$ cat src/rtl/grey_threshold_if.sv
// Pixel-stream bundle between the histogram-side source and the grey_threshold stage.
// The slave view belongs to the stage itself; the master view drives the pixels and reads results.
interface grey_threshold_if #(
  parameter int COUNT_W = 20
);
  logic [11:0]        iGrey;
  logic               iDval;
  logic               iFval;
  logic [15:0]        iX_Cont;
  logic [15:0]        iY_Cont;
  logic [7:0]         iThresh;
  logic [1:0]         iMode;
  logic [11:0]        oGrey;
  logic               oDval;
  logic               oFval;
  logic [15:0]        oX_Cont;
  logic [15:0]        oY_Cont;
  logic [7:0]         oThreshLatched;
  logic [COUNT_W-1:0] oAboveCount;
  logic               oCountValid;
  logic [1:0]         oState;

  modport slave (
    input  iGrey, iDval, iFval, iX_Cont, iY_Cont, iThresh, iMode,
    output oGrey, oDval, oFval, oX_Cont, oY_Cont, oThreshLatched,
           oAboveCount, oCountValid, oState
  );

  modport master (
    output iGrey, iDval, iFval, iX_Cont, iY_Cont, iThresh, iMode,
    input  oGrey, oDval, oFval, oX_Cont, oY_Cont, oThreshLatched,
           oAboveCount, oCountValid, oState
  );
endinterface

$ cat src/rtl/grey_threshold.sv
// Per-frame threshold stage: latches threshold/mode at frame start, maps pixels through a
// 2-stage pipeline (pass / binarise / inverse / stretch) and publishes an above-threshold count.
module grey_threshold #(
  parameter int COUNT_W       = 20,
  parameter int STRETCH_SHIFT = 1
) (
  input  logic             iPclk,
  input  logic             iRST_N,
  grey_threshold_if.slave  bus
);
  localparam logic [1:0] S_IDLE    = 2'd0;
  localparam logic [1:0] S_ARMED   = 2'd1;
  localparam logic [1:0] S_FRAME   = 2'd2;
  localparam logic [1:0] S_PUBLISH = 2'd3;

  logic [1:0]         state_reg, state_next;
  logic               fval_prev_reg;
  logic [7:0]         thr_reg;
  logic [1:0]         mode_reg;
  logic [COUNT_W-1:0] count_reg;
  logic [COUNT_W-1:0] count_out_reg;
  logic               count_valid_reg;

  logic               rise, fall, latch;
  logic [7:0]         thr_eff;
  logic [1:0]         mode_eff;
  logic               ge, count_en;

  // Stage 1 carries the per-pixel threshold/mode so a frame change never tears a pixel.
  logic [11:0] s1_grey_reg;
  logic        s1_dval_reg, s1_fval_reg, s1_ge_reg;
  logic [15:0] s1_x_reg, s1_y_reg;
  logic [7:0]  s1_thr_reg;
  logic [1:0]  s1_mode_reg;

  logic [11:0] s2_grey_reg, grey_next;
  logic        s2_dval_reg, s2_fval_reg;
  logic [15:0] s2_x_reg, s2_y_reg;

  logic [12:0] diff;
  logic [14:0] shifted;
  logic [11:0] stretch;

  assign rise = bus.iFval & ~fval_prev_reg;
  assign fall = ~bus.iFval & fval_prev_reg;

  always_comb begin
    state_next = state_reg;
    latch      = 1'b0;
    case (state_reg)
      S_IDLE:    if (!bus.iFval) state_next = S_ARMED;
      S_ARMED:   if (rise) begin latch = 1'b1; state_next = S_FRAME; end
      S_FRAME:   if (fall) state_next = S_PUBLISH;
      S_PUBLISH: begin
        if (rise) begin
          latch      = 1'b1;
          state_next = S_FRAME;
        end else begin
          state_next = S_ARMED;
        end
      end
      default:   state_next = S_IDLE;
    endcase
  end

  // On the latch cycle the fresh threshold applies to the pixel arriving with the rising edge.
  assign thr_eff  = latch ? bus.iThresh : thr_reg;
  assign mode_eff = latch ? bus.iMode   : mode_reg;
  assign ge       = (bus.iGrey[11:4] >= thr_eff);
  assign count_en = bus.iDval & ge & bus.iFval & (latch | (state_reg == S_FRAME));

  always_ff @(posedge iPclk or negedge iRST_N) begin
    if (!iRST_N) begin
      state_reg       <= S_IDLE;
      fval_prev_reg   <= 1'b0;
      thr_reg         <= '0;
      mode_reg        <= '0;
      count_reg       <= '0;
      count_out_reg   <= '0;
      count_valid_reg <= 1'b0;
    end else begin
      state_reg       <= state_next;
      fval_prev_reg   <= bus.iFval;
      count_valid_reg <= (state_next == S_PUBLISH);
      if (latch) begin
        thr_reg   <= bus.iThresh;
        mode_reg  <= bus.iMode;
        count_reg <= count_en ? COUNT_W'(1) : '0;
      end else if (count_en && (count_reg != {COUNT_W{1'b1}})) begin
        count_reg <= count_reg + 1'b1;
      end
      if (state_reg == S_FRAME && fall) count_out_reg <= count_reg;
    end
  end

  always_ff @(posedge iPclk or negedge iRST_N) begin
    if (!iRST_N) begin
      s1_grey_reg <= '0;
      s1_dval_reg <= 1'b0;
      s1_fval_reg <= 1'b0;
      s1_ge_reg   <= 1'b0;
      s1_x_reg    <= '0;
      s1_y_reg    <= '0;
      s1_thr_reg  <= '0;
      s1_mode_reg <= '0;
      s2_grey_reg <= '0;
      s2_dval_reg <= 1'b0;
      s2_fval_reg <= 1'b0;
      s2_x_reg    <= '0;
      s2_y_reg    <= '0;
    end else begin
      s1_grey_reg <= bus.iGrey;
      s1_dval_reg <= bus.iDval & (state_reg != S_IDLE);
      s1_fval_reg <= bus.iFval;
      s1_ge_reg   <= ge;
      s1_x_reg    <= bus.iX_Cont;
      s1_y_reg    <= bus.iY_Cont;
      s1_thr_reg  <= thr_eff;
      s1_mode_reg <= mode_eff;
      s2_grey_reg <= grey_next;
      s2_dval_reg <= s1_dval_reg;
      s2_fval_reg <= s1_fval_reg;
      s2_x_reg    <= s1_x_reg;
      s2_y_reg    <= s1_y_reg;
    end
  end

  // Stretch: 13-bit signed difference, clamp negatives, then shift with saturation.
  assign diff    = {1'b0, s1_grey_reg} - {1'b0, s1_thr_reg, 4'b0000};
  assign shifted = {3'b000, diff[11:0]} << STRETCH_SHIFT;
  assign stretch = diff[12] ? 12'h000 : ((|shifted[14:12]) ? 12'hFFF : shifted[11:0]);

  always_comb begin
    grey_next = 12'h000;
    if (s1_dval_reg) begin
      case (s1_mode_reg)
        2'd0:    grey_next = s1_grey_reg;
        2'd1:    grey_next = s1_ge_reg ? 12'hFFF : 12'h000;
        2'd2:    grey_next = s1_ge_reg ? 12'h000 : 12'hFFF;
        default: grey_next = stretch;
      endcase
    end
  end

  assign bus.oGrey          = s2_grey_reg;
  assign bus.oDval          = s2_dval_reg;
  assign bus.oFval          = s2_fval_reg;
  assign bus.oX_Cont        = s2_x_reg;
  assign bus.oY_Cont        = s2_y_reg;
  assign bus.oThreshLatched = thr_reg;
  assign bus.oAboveCount    = count_out_reg;
  assign bus.oCountValid    = count_valid_reg;
  assign bus.oState         = state_reg;
endmodule
$ cat src/flat_wrapper.sv
// flat-port wrapper written by rule: the top's interface ports become plain ports
module grey_threshold_flat 
#(
  parameter int COUNT_W       = 20,
  parameter int STRETCH_SHIFT = 1
)
  (iPclk, iRST_N, bus_iGrey, bus_iDval, bus_iFval, bus_iX_Cont, bus_iY_Cont, bus_iThresh, bus_iMode, bus_oGrey, bus_oDval, bus_oFval, bus_oX_Cont, bus_oY_Cont, bus_oThreshLatched, bus_oAboveCount, bus_oCountValid, bus_oState);
  grey_threshold_if #(.COUNT_W(COUNT_W)) bus_i ();
  input  logic iPclk;
  input  logic iRST_N;
  input wire logic [$bits(bus_i.iGrey)-1:0] bus_iGrey;
  input wire logic [$bits(bus_i.iDval)-1:0] bus_iDval;
  input wire logic [$bits(bus_i.iFval)-1:0] bus_iFval;
  input wire logic [$bits(bus_i.iX_Cont)-1:0] bus_iX_Cont;
  input wire logic [$bits(bus_i.iY_Cont)-1:0] bus_iY_Cont;
  input wire logic [$bits(bus_i.iThresh)-1:0] bus_iThresh;
  input wire logic [$bits(bus_i.iMode)-1:0] bus_iMode;
  output wire logic [$bits(bus_i.oGrey)-1:0] bus_oGrey;
  output wire logic [$bits(bus_i.oDval)-1:0] bus_oDval;
  output wire logic [$bits(bus_i.oFval)-1:0] bus_oFval;
  output wire logic [$bits(bus_i.oX_Cont)-1:0] bus_oX_Cont;
  output wire logic [$bits(bus_i.oY_Cont)-1:0] bus_oY_Cont;
  output wire logic [$bits(bus_i.oThreshLatched)-1:0] bus_oThreshLatched;
  output wire logic [$bits(bus_i.oAboveCount)-1:0] bus_oAboveCount;
  output wire logic [$bits(bus_i.oCountValid)-1:0] bus_oCountValid;
  output wire logic [$bits(bus_i.oState)-1:0] bus_oState;
  assign bus_i.iGrey = bus_iGrey;
  assign bus_i.iDval = bus_iDval;
  assign bus_i.iFval = bus_iFval;
  assign bus_i.iX_Cont = bus_iX_Cont;
  assign bus_i.iY_Cont = bus_iY_Cont;
  assign bus_i.iThresh = bus_iThresh;
  assign bus_i.iMode = bus_iMode;
  assign bus_oGrey = bus_i.oGrey;
  assign bus_oDval = bus_i.oDval;
  assign bus_oFval = bus_i.oFval;
  assign bus_oX_Cont = bus_i.oX_Cont;
  assign bus_oY_Cont = bus_i.oY_Cont;
  assign bus_oThreshLatched = bus_i.oThreshLatched;
  assign bus_oAboveCount = bus_i.oAboveCount;
  assign bus_oCountValid = bus_i.oCountValid;
  assign bus_oState = bus_i.oState;
  grey_threshold #(.COUNT_W(COUNT_W), .STRETCH_SHIFT(STRETCH_SHIFT)) u_core (.iPclk(iPclk), .iRST_N(iRST_N), .bus(bus_i));
endmodule
$ cat config.mk
export PLATFORM = asap7
export DESIGN_NAME = grey_threshold_flat
export DESIGN_NICKNAME = d
export VERILOG_FILES = /design/src/rtl/grey_threshold_if.sv /design/src/rtl/grey_threshold.sv /design/src/flat_wrapper.sv
export SDC_FILE = /design/constraint.sdc
export NUM_CORES = 1
export LEC_CHECK = 0
export ABC_AREA = 1
export BUFFER_PORTS_ARGS = -buffer_cell BUFx2_ASAP7_75t_R
export CAP_MARGIN = 30
export CORE_MARGIN = 1
export CORE_UTILIZATION = 47
export CORNER = TC
export DETAILED_ROUTE_END_ITERATION = 10
export PLACE_DENSITY = 0.7
export SLEW_MARGIN = 20
export SYNTH_ARGS = -nofsm -noshare
export SYNTH_HDL_FRONTEND = slang
export SYNTH_SLANG_ARGS = --single-unit
$ cat constraint.sdc
# times in ps, capacitances in fF
create_clock -name iPclk -period 390 [get_ports iPclk]
set_input_delay 58.5 -clock iPclk [delete_from_list [all_inputs] [get_ports iPclk]]
set_output_delay 58.5 -clock iPclk [all_outputs]
set_load 5 [all_outputs]
==> metrics, run 1 <==
status=finished, final reports clean; Final setup viols=0; Sw Pwr=roughly 460 uW; H-tree depth=4; routability cong.=0.5420; Sw Ratio=between 30% and 40%; Synth top area share=a little under three fifths; drt drc=0; deepest clock path buffer count=2; drt pass-1 iters=4; IO Count=approximately 140; P per Cell Area=9431 nW/um^2; XOR/XNOR Fraction of Synth Area=3.073%; number of global-route vias before repair=6336; top post-synthesis cells by count=INVx1 (165), DFFASRHQNx1 (146), NAND2x1 (56); Final Skew=between 6 and 7 ps; Least-Margin Pin Slew=around 160 ps; WP data arrival=434 ps; max-cap violation count=0; aggregate global routing overflow=0; Slew Limit Fails=0; Initial Util=between 40% and 50%; Area contributors post-synth=DFFASRHQNx1 (56%), INVx1 (7.3%), AOI21x1 (6.4%), NAND2x1 (4.9%), NOR2x1 (4.0%); Worst Hold Class=input pin to async pin; Critical Path Start Type=flip-flop; I/O Buffers=between 100 and 150; post-synthesis async set-or-reset flop share=100.0%; clock latency on the worst-skew pair=~84 ps; Seq/Total Area, Yosys=55.82%; compound-cell area share of the yosys netlist=14.67%; Tot GR Track Use=8.371%; largest family of logic cells by synthesized area=simple AND/OR/NAND/NOR gates; R2R depth=12; #FFs+latches synth=146; Worst Path Required=449 ps; Core ar.=just over 200 um^2; Die Ht=16.53 um; clock power share=about a third; Flop pwr share=36.5%; Root Buffer=BUFx4; setup TNS=0 ps; synthesized-area fraction occupied by adder cells=less than 1%; Tcrit/Tclk final=a little over nine tenths; Vias=6557; Max Clk Rate=between 2 and 3 GHz; Final ANT Viol Nets=0; Nets=1100; Cell Area, Synth=slightly below 100 um^2; First DRT Iteration DRCs=between 100 and 150; FF-to-FF setup slack=roughly 15 ps; average routed wire per standard cell=1.546 um; RSZ-0062 raised after global routing=true; simple-gate share of the synthesized area=between 10% and 20%; Comb power frac=30.7%; crit path capture type=flip-flop; most numerous cell in the Yosys netlist=INVx1; Slew HR=between 50% and 60%; Area Overhead vs Synth=31.95%; Synth area leader=DFFASRHQNx1; post-detail-place hpwl=1.297 mm; Die Footprint=around 270 um^2; Ys Warns=1; FF-to-FF End=u_core.count_reg[16]; first-pass GRT wire length=just under 3 mm; Clock Sinks=146; Leakage=83.00 nW; Synth cell types=32; Post-Route WL=around 1.8 mm; share of cells above drive strength 1=between 30% and 40%; Worst Path Max Fanout=10; largest net degree at the start of global routing=44; Final Hold Viols=0; number of clock buffers inserted by TritonCTS=17; # diodes=0; synthesized instance count=between 600 and 700; TritonCTS clock tree=done; DIE WIDTH=16.53 um; maximum VDD drop=about 3 mV; RR Startpoint=u_core.fval_prev_reg; ys flop type=DFFASRHQNx1; Worst-path clk slew=17 ps; final setup margin=15.05 ps; Avg Inst Size Synth=~0.15 um^2; # rows=53; crit path kind=flip-flop to flip-flop; dpl ws=between 15 and 20 ps; Tmin final=around 370 ps; internal power=769.1 uW; via/cell ratio=5.657
## worst max-delay path, cell delays in order, from the launching register on
cell and delay (ps):
DFFASRHQNx1 78, NAND2x2 34, BUFx3 37, NOR3x1 17
OAI21x1 16, NAND2x1 15, NAND2x1 23, NOR2x1 17
NAND3x1 17, AOI21x1 22, NAND2x2 41, NAND2x1 18
AOI21x1 14
## cell type report
cell class              count  area [um^2]
clock buffers              18        3.441
clock inverters            14        2.347
fillers                  1111        76.25
inverters                 169        7.494
multi-input cells         313        34.18
flip-flops and latches    146        55.35
well taps                 106        3.091
tie cells                 146        6.386
repair buffers            247        18.56
## cells by family (layout without fill, tap and decap cells)
logic type / after synthesis / count (layout)
xor+xnor: 19 / 19
flops: 146 / 146
buf+inv: 186 / 448
fa+ha+maj: 3 / 3
simple gates: 155 / 155
other cells: 1 / 146
compound gates: 136 / 136
## routing by layer
layer,up-vias,wire length [um],global-route usage (%)
M7,-,0,0
M6,0,0,0
M5,0,72,2.674
M4,71,185,2.609
M3,348,871,17.06
M2,3565,662,18.78
M1,2573,-,-
## through the flow
stage	cells	power, mW	hold slack (ps)	area [um^2]	utilization [%]
after floorplan	791	0.7335	37.34	105.5	-
after global placement	1030	0.8193	46.65	118.0	56.96
after detailed placement	1030	0.8213	46.91	118.0	56.96
after CTS	1158	1.242	4.450	130.8	63.14
after global routing	1159	1.276	0.1133	130.8	63.18
final	1159	1.234	1.571	130.8	63.18
## worst max path at each step
stage                    startpoint                    to  slack [ps]
6_report       u_core.fval_prev_reg  u_core.count_reg[16]          15
5_1_grt        u_core.fval_prev_reg   u_core.count_reg[8]       -0.03
4_1_cts        u_core.bus.oState[0]  u_core.count_reg[16]          13
3_5_place_dp   u_core.bus.oState[0]  u_core.count_reg[10]          15
3_3_place_gp   u_core.bus.oState[0]   u_core.count_reg[5]          21
2_1_floorplan   u_core.count_reg[0]   u_core.count_reg[0]          32
## power by group through the flow
stage,Sequential [mW],Clock (mW),Combinational [mW]
finish,0.450,0.405,0.379
global placement,0.458,0,0.362
floorplan,0.453,0,0.281
CTS,0.450,0.411,0.381
global route,0.453,0.424,0.398
detailed placement,0.458,0,0.363
## placed cells by master (no fill, tap or decap), drive strengths merged
cell,count
NAND2,60
AND2,10
NAND3,4
OR3,6
AO221,1
OR4,1
OA21,8
AND3,8
OAI21,29
AO21,43
AND4,1
NOR2,50
BUF,265
TIEHI,146
CKINVDC,4
AOI21,54
MAJ,1
XNOR2,3
XOR2,16
NOR3,15
INV,179
DFFASRHQN,146
FA,2
OA22,1
## what timing repair did
action,4_1_cts,5_1_grt
hold buffers,96,1
setup buffers,0,0
endpoints found under the hold margin,84,1
endpoints found under the setup margin,0,11
resized for setup,0,1
No activity file was read; power rests on OpenSTA's default activity.
==> inputs of run 2 (changes only) <==
--- a/config.mk
+++ b/config.mk
@@ -8,3 +8,2 @@
 export ABC_AREA = 1
-export BUFFER_PORTS_ARGS = -buffer_cell BUFx2_ASAP7_75t_R
 export CAP_MARGIN = 30
@@ -14,3 +13,3 @@
 export DETAILED_ROUTE_END_ITERATION = 10
-export PLACE_DENSITY = 0.7
+export DONT_BUFFER_PORTS = 1
 export SLEW_MARGIN = 20
--- a/constraint.sdc
+++ b/constraint.sdc
@@ -4,2 +4,2 @@
 set_output_delay 58.5 -clock iPclk [all_outputs]
-set_load 5 [all_outputs]
+set_load 0.5 [all_outputs]
==> run 2 against run 1 <==
The run now ends with hold timing unresolved. Clock skew up 0.49 ps. Core utilization down 2.7 points. Highest routed layer unchanged. Non-clock buffer count down 79. Largest cell class unchanged.
==> metrics, run 2 (synthesized netlist as in run 1, its figures left out) <==
Fill cells=1049 (was 1111); deepest clock path buffer count=2 (unchanged); # rows=53 (unchanged); DIE WIDTH=16.53 um (unchanged); M2 Usage GRT=18.79% (was 18.78%); Vias=6248 (was 6557); via/cell ratio=5.791 (was 5.657); Final Skew=6.963 ps (was 6.474 ps); violated checks=hold timing; WP data arrival=438 ps (was 434 ps); Core ar.=207.1 um^2 (unchanged); routability cong.=0.5264 (was 0.5420); setup TNS=0 ps (unchanged); Placed Area=108.0 um^2 (was 118.0 um^2); Tmin final=376.4 ps (was 374.9 ps); area of the multi-input gates=34.23 um^2 (was 34.18 um^2); H-tree depth=4 (unchanged); Die Footprint=273.1 um^2 (unchanged); M4 Use GR=2.770% (was 2.609%); CP delay by family, top=simple AND/OR/NAND/NOR gates (unchanged); Slew Limit Fails=0 (unchanged); clock latency on the worst-skew pair=85 ps (was 84 ps); post-CTS setup repair buffer count=0 (unchanged); CP peak stage delay=73 ps (was 78 ps); Nets=1021 (was 1100); Leakage=78.26 nW (was 83.00 nW); first-pass GRT wire length=2.931 mm (was 2.921 mm); Final setup viols=0 (unchanged); most common cell after layout, fill and taps aside=INVx1 (was BUFx2); Worst-path clk slew=18 ps (was 17 ps); Worst Hold Class=input pin to async pin (unchanged); CP cell instances=BUFx3 -> INVx3 -> AOI21x1 -> OAI21x1 -> NAND2x1 -> NAND2x1 -> NOR2x1 -> NAND3x1 -> AOI21x1 -> AOI21x1 -> BUFx4f -> NAND2x1 -> NAND2x1 (was NAND2x2 -> BUFx3 -> NOR3x1 -> OAI21x1 -> NAND2x1 -> NAND2x1 -> NOR2x1 -> NAND3x1 -> AOI21x1 -> NAND2x2 -> NAND2x1 -> AOI21x1); Slew HR=49.72% (was 51.49%); average routed wire per standard cell=1.651 um (was 1.546 um); Post-Route WL=1.781 mm (was 1.792 mm); Area Overhead vs Synth=26.39% (was 31.95%); Worst Path Max Fanout=11 (was 10); total power=1.122 mW (was 1.234 mW); FF-to-FF setup slack=14 ps (was 15 ps); maximum VDD drop=2.744 mV (was 3.090 mV); Finished Cell Area=125.3 um^2 (was 130.8 um^2); dpl cells=894 (was 1030); max-cap violation count=0 (unchanged); crit path capture type=flip-flop (unchanged); share of cells above drive strength 1=26.52% (was 31.91%); number of global-route vias before repair=6168 (was 6336); slowest CP cell=DFFASRHQNx1 (unchanged); Die Ht=16.53 um (unchanged); Least-Margin Pin Slew=160.9 ps (was 155.2 ps); IO Count=135 (unchanged); final core occ=60.52% (was 63.18%); Final Hold Viols=1 (was 0); Root Buffer=BUFx4 (unchanged); Tcrit/Tclk final=96.52% (was 96.14%); Post-Layout Cell Count=1079 (was 1159); Final ANT Viol Nets=0 (unchanged); I/O Buffers=0 (was 134); drt pass-1 iters=3 (was 4); Crit path top cell by count=NAND2x1 (unchanged); number of clock buffers inserted by TritonCTS=17 (unchanged); Initial Util=47.88% (unchanged); Most Used Layer, Global Route=M2 (unchanged); Critical Path Start Type=flip-flop (unchanged); Critical path buffers and inverters=3 (was 1); largest net degree at the start of global routing=147 (was 44); Worst Path Required=452 ps (was 449 ps); FF-to-FF End=u_core.count_reg[18] (was u_core.count_reg[16]); R2R depth=13 (was 12); Clock Sinks=146 (unchanged); First DRT Iteration DRCs=83 (was 144); drt drc=0 (unchanged); RR Startpoint=u_core.bus.oState[0] (was u_core.fval_prev_reg); status=finished, violations left (was finished, final reports clean); M3 Use GR=16.92% (was 17.06%); crit path kind=flip-flop to flip-flop (unchanged); aggregate global routing overflow=0 (unchanged); WHS=-0.1190 ps (was 1.571 ps); TritonCTS clock tree=done (unchanged); P per Cell Area=8956 nW/um^2 (was 9431 nW/um^2); post-detail-place hpwl=1.242 mm (was 1.297 mm); Tot GR Track Use=8.333% (was 8.371%); Max Clk Rate=2.657 GHz (was 2.667 GHz); Register Area=55.35 um^2 (unchanged); # diodes=0 (unchanged); most frequent cells in the layout=INVx1 (163), BUFx2 (152), DFFASRHQNx1 (146), TIEHIx1 (146), NAND2x1 (56) (was BUFx2 (231), INVx1 (165), DFFASRHQNx1 (146), TIEHIx1 (146), NAND2x1 (56)); RSZ-0062 raised after global routing=false (was true)
[run 2: changes by cell type in the layout (fill, tap and decap cells not counted), sizes merged]
cell / before / now
CKINVDC: 4 / 3
BUF: 265 / 185
INV: 179 / 180
[run 2: per-layer routing]
metal  up-vias  share of wire [%]  wire [um]
M7           -                  0          0
M3         308                 51        900
M2        3445                 37        654
M6           0                  0          0
M1        2415                  -          -
M4          80                8.6        154
M5           0                4.0         71
[run 2: how the worst max path moves through the flow]
stage / endpoint / depth (start not counted) / start / slack [ps]
final: u_core.count_reg[18] / 13 / u_core.bus.oState[0] / 14
after global routing: u_core.count_reg[9] / 12 / u_core.bus.oState[0] / 0.4
after CTS: u_core.count_reg[18] / 13 / u_core.fval_prev_reg / 6
after detailed placement: u_core.count_reg[14] / 13 / u_core.fval_prev_reg / 9
after global placement: u_core.count_reg[10] / 13 / u_core.fval_prev_reg / 19
after floorplan: u_core.count_reg[0] / 12 / u_core.count_reg[0] / 32
[run 2: final cells by class]
class	count	share of cell area, %
Clock inverter	14	1.722
Sequential cell	146	44.16
Inverter	169	5.991
Tie cell	146	5.095
Clock buffer	17	2.687
Multi-Input combinational cell	313	27.31
Timing Repair Buffer	168	10.56
Tap cell	106	2.466
[run 2: power breakdown]
| group | internal (mW) | total, mW | switching, mW |
|---|---|---|---|
| Sequential | 0.413 | 0.450 | 0.0374 |
| Clock | 0.203 | 0.403 | 0.200 |
| Combinational | 0.121 | 0.270 | 0.148 |
[run 2: per-stage QoR]
stage | worst slack, ps | hold WS [ps]
floorplan | 32.08 | 37.34
CTS | 5.968 | 4.663
detailed placement | 8.869 | 42.16
global placement | 19.45 | 41.25
global route | 0.4352 | 0.3520
finish | 13.59 | -0.1190
[run 2: repair_timing]
item,in CTS,in global routing
endpoints found under the hold margin,203,0
setup endpoints to repair,0,19
hold buffers,153,0
==> inputs of run 3 (changes only) <==
Settings changed: TNS_END_PERCENT from default to 100.
Clock period 390 ps to 372 ps, I/O delays scaled along.
==> run 3 against run 2 <==
The flow now finishes without violations. Final cell count rose by 3.8%. Combinational power rose by 11%. First-iteration DRC count is 1.2% higher. Die area is the same. Critical path type unchanged. Critical path depth decreased by 3.
==> metrics, run 3 (synthesized netlist as in run 1, its figures left out) <==
Nets=1062 (was 1021); Final Hold Viols=0 (was 1); internal power=784.6 uW (was 736.8 uW); drt pass-1 iters=3 (unchanged); CP peak stage delay=70 ps (was 73 ps); maximum VDD drop=3.661 mV (was 2.744 mV); RSZ-0062 raised after global routing=true (was false); Worst-path clk slew=17 ps (was 18 ps); CP cell instances=NAND2x2 -> NOR2x2 -> BUFx3 -> BUFx3 -> INVx1 -> BUFx3 -> OA21x2 -> AND2x2 -> OAI21x1 -> NAND2x1 (was BUFx3 -> INVx3 -> AOI21x1 -> OAI21x1 -> NAND2x1 -> NAND2x1 -> NOR2x1 -> NAND3x1 -> AOI21x1 -> AOI21x1 -> BUFx4f -> NAND2x1 -> NAND2x1); Sw Ratio=34.16% (was 34.35%); Tmin final=364.2 ps (was 376.4 ps); Post-Route WL=1.815 mm (was 1.781 mm); first-pass GRT wire length=2.957 mm (was 2.931 mm); P per Cell Area=9244 nW/um^2 (was 8956 nW/um^2); IO Count=135 (unchanged); Area Overhead vs Synth=30.01% (was 26.39%); CP delay by family, top=buffers and inverters (was simple AND/OR/NAND/NOR gates); Comb power frac=25.0% (was 24.0%); clock power share=35.3% (was 35.9%); Slew HR=50.83% (was 49.72%); Clock Sinks=146 (unchanged); Routed M3 length=924 um (was 900 um); Fill cells=1054 (was 1049); most frequent cells in the layout=INVx1 (165), BUFx2 (165), DFFASRHQNx1 (146), TIEHIx1 (146) (was INVx1 (163), BUFx2 (152), DFFASRHQNx1 (146), TIEHIx1 (146), NAND2x1 (56)); setup TNS=0 ps (unchanged); # rows=53 (unchanged); Final setup viols=0 (unchanged); DIE WIDTH=16.53 um (unchanged); Worst Path Max Fanout=28 (was 11); M2 WL=668 um (was 654 um); final setup margin=7.790 ps (was 13.59 ps); clock latency on the worst-skew pair=84 ps (was 85 ps); H-tree depth=4 (unchanged); Vias=6434 (was 6248); post-detail-place hpwl=1.245 mm (was 1.242 mm); Die Footprint=273.1 um^2 (unchanged); max-cap violation count=0 (unchanged); Worst Hold Class=input pin to flip-flop (was input pin to async pin); TritonCTS clock tree=done (unchanged); dpl ws=-1.683 ps (was 8.869 ps); Critical Path Start Type=flip-flop (unchanged); number of global-route vias before repair=6239 (was 6168); crit path capture type=flip-flop (unchanged); via/cell ratio=5.745 (was 5.791); Slew Limit Fails=0 (unchanged); Sw Pwr=407.1 uW (was 385.5 uW); Root Buffer=BUFx4 (unchanged); Least-Margin Pin Slew=157.3 ps (was 160.9 ps); crit path kind=flip-flop to flip-flop (unchanged); Final Skew=6.365 ps (was 6.963 ps); Tot GR Track Use=8.391% (was 8.333%); Placed Area=108.8 um^2 (was 108.0 um^2); number of clock buffers inserted by TritonCTS=17 (unchanged); status=finished, final reports clean (was finished, violations left); Max Clk Rate=2.746 GHz (was 2.657 GHz); Critical path buffers and inverters=4 (was 3); average routed wire per standard cell=1.621 um (was 1.651 um); Initial Util=47.88% (unchanged); I/O Buffers=0 (unchanged); slowest CP cell=DFFASRHQNx1 (unchanged); First DRT Iteration DRCs=84 (was 83); Final ANT Viol Nets=0 (unchanged); DR WL M4=148 um (was 154 um); Finished Cell Area=128.9 um^2 (was 125.3 um^2); aggregate global routing overflow=0 (unchanged); Worst Path Required=435 ps (was 452 ps); Leakage=84.20 nW (was 78.26 nW); Flop pwr share=39.6% (was 40.1%); routability cong.=0.5295 (was 0.5264); Crit path top cell by count=BUFx3 (was NAND2x1); final core occ=62.25% (was 60.52%); Tcrit/Tclk final=97.91% (was 96.52%); WHS=5.885 ps (was -0.1190 ps); Core ar.=207.1 um^2 (unchanged); # diodes=0 (unchanged); WP data arrival=427 ps (was 438 ps); deepest clock path buffer count=2 (unchanged); largest net degree at the start of global routing=147 (unchanged); Die Ht=16.53 um (unchanged); share of cells above drive strength 1=29.49% (was 26.52%); drt drc=0 (unchanged)
[run 3: final timing paths]
check / from / to / depth (start not counted) / slack, ps
setup / recovery: u_core.fval_prev_reg / u_core.count_reg[17] / 10 / 8
hold / removal: bus_iY_Cont[13] / u_core.s1_y_reg[13] / 3 / 6
setup reg to reg: u_core.fval_prev_reg / u_core.count_reg[17] / 10 / 8
hold reg to reg: u_core.s1_x_reg[9] / u_core.bus.oX_Cont[9] / 1 / 41
max in group asynchronous: iRST_N / u_core.bus.oGrey[11] / 4 / 234
min in group asynchronous: iRST_N / u_core.bus.oAboveCount[6] / 3 / 11
[run 3: cell type report]
class / count / area [um^2] / share of cell area, %
tap: 106 / 3.091 / 2.398
clock inverter: 14 / 1.925 / 1.493
inverter: 169 / 7.494 / 5.813
tie: 146 / 6.386 / 4.954
sequential: 146 / 55.35 / 42.93
clock buffer: 17 / 3.368 / 2.613
timing repair buffer: 208 / 16.81 / 13.04
multi-input combinational: 314 / 34.50 / 26.76
[run 3: through the flow]
| stage | cells | total power, mW |
|---|---|---|
| final | 1120 | 1.192 |
| after global routing | 1120 | 1.234 |
| after CTS | 1085 | 1.187 |
| after detailed placement | 901 | 0.7285 |
| after global placement | 901 | 0.7258 |
| after floorplan | 791 | 0.6951 |
[run 3: repair_timing]
item	CTS	global route
setup buffers	0	19
setup endpoints to repair	17	19
gates cloned	0	2
pin swaps	0	10
hold buffers	153	13
hold endpoints to repair	203	18
[run 3: power by group through the flow]
stage	clock [mW]	sequential (mW)	combinational, mW
2_1_floorplan	0	0.475	0.220
3_3_place_gp	0	0.480	0.246
3_5_place_dp	0	0.481	0.248
4_1_cts	0.427	0.473	0.287
5_1_grt	0.441	0.476	0.317
6_report	0.421	0.472	0.299
[run 3: per-layer routing]
metal / vias up / GRT usage, % / share of wire [%]
M7: - / 0 / 0
M6: 0 / 0 / 0
M5: 0 / 2.690 / 4.0
M4: 82 / 2.755 / 8.2
M3: 301 / 16.90 / 51
M2: 3554 / 18.96 / 37
M1: 2497 / - / -
[run 3: worst register-to-register path: stages, from the launching register on]
cell,delay [ps]
DFFASRHQNx1,70
NAND2x2,33
NOR2x2,28
BUFx3,24
BUFx3,41
INVx1,50
BUFx3,29
OA21x2,23
AND2x2,20
OAI21x1,11
NAND2x1,14
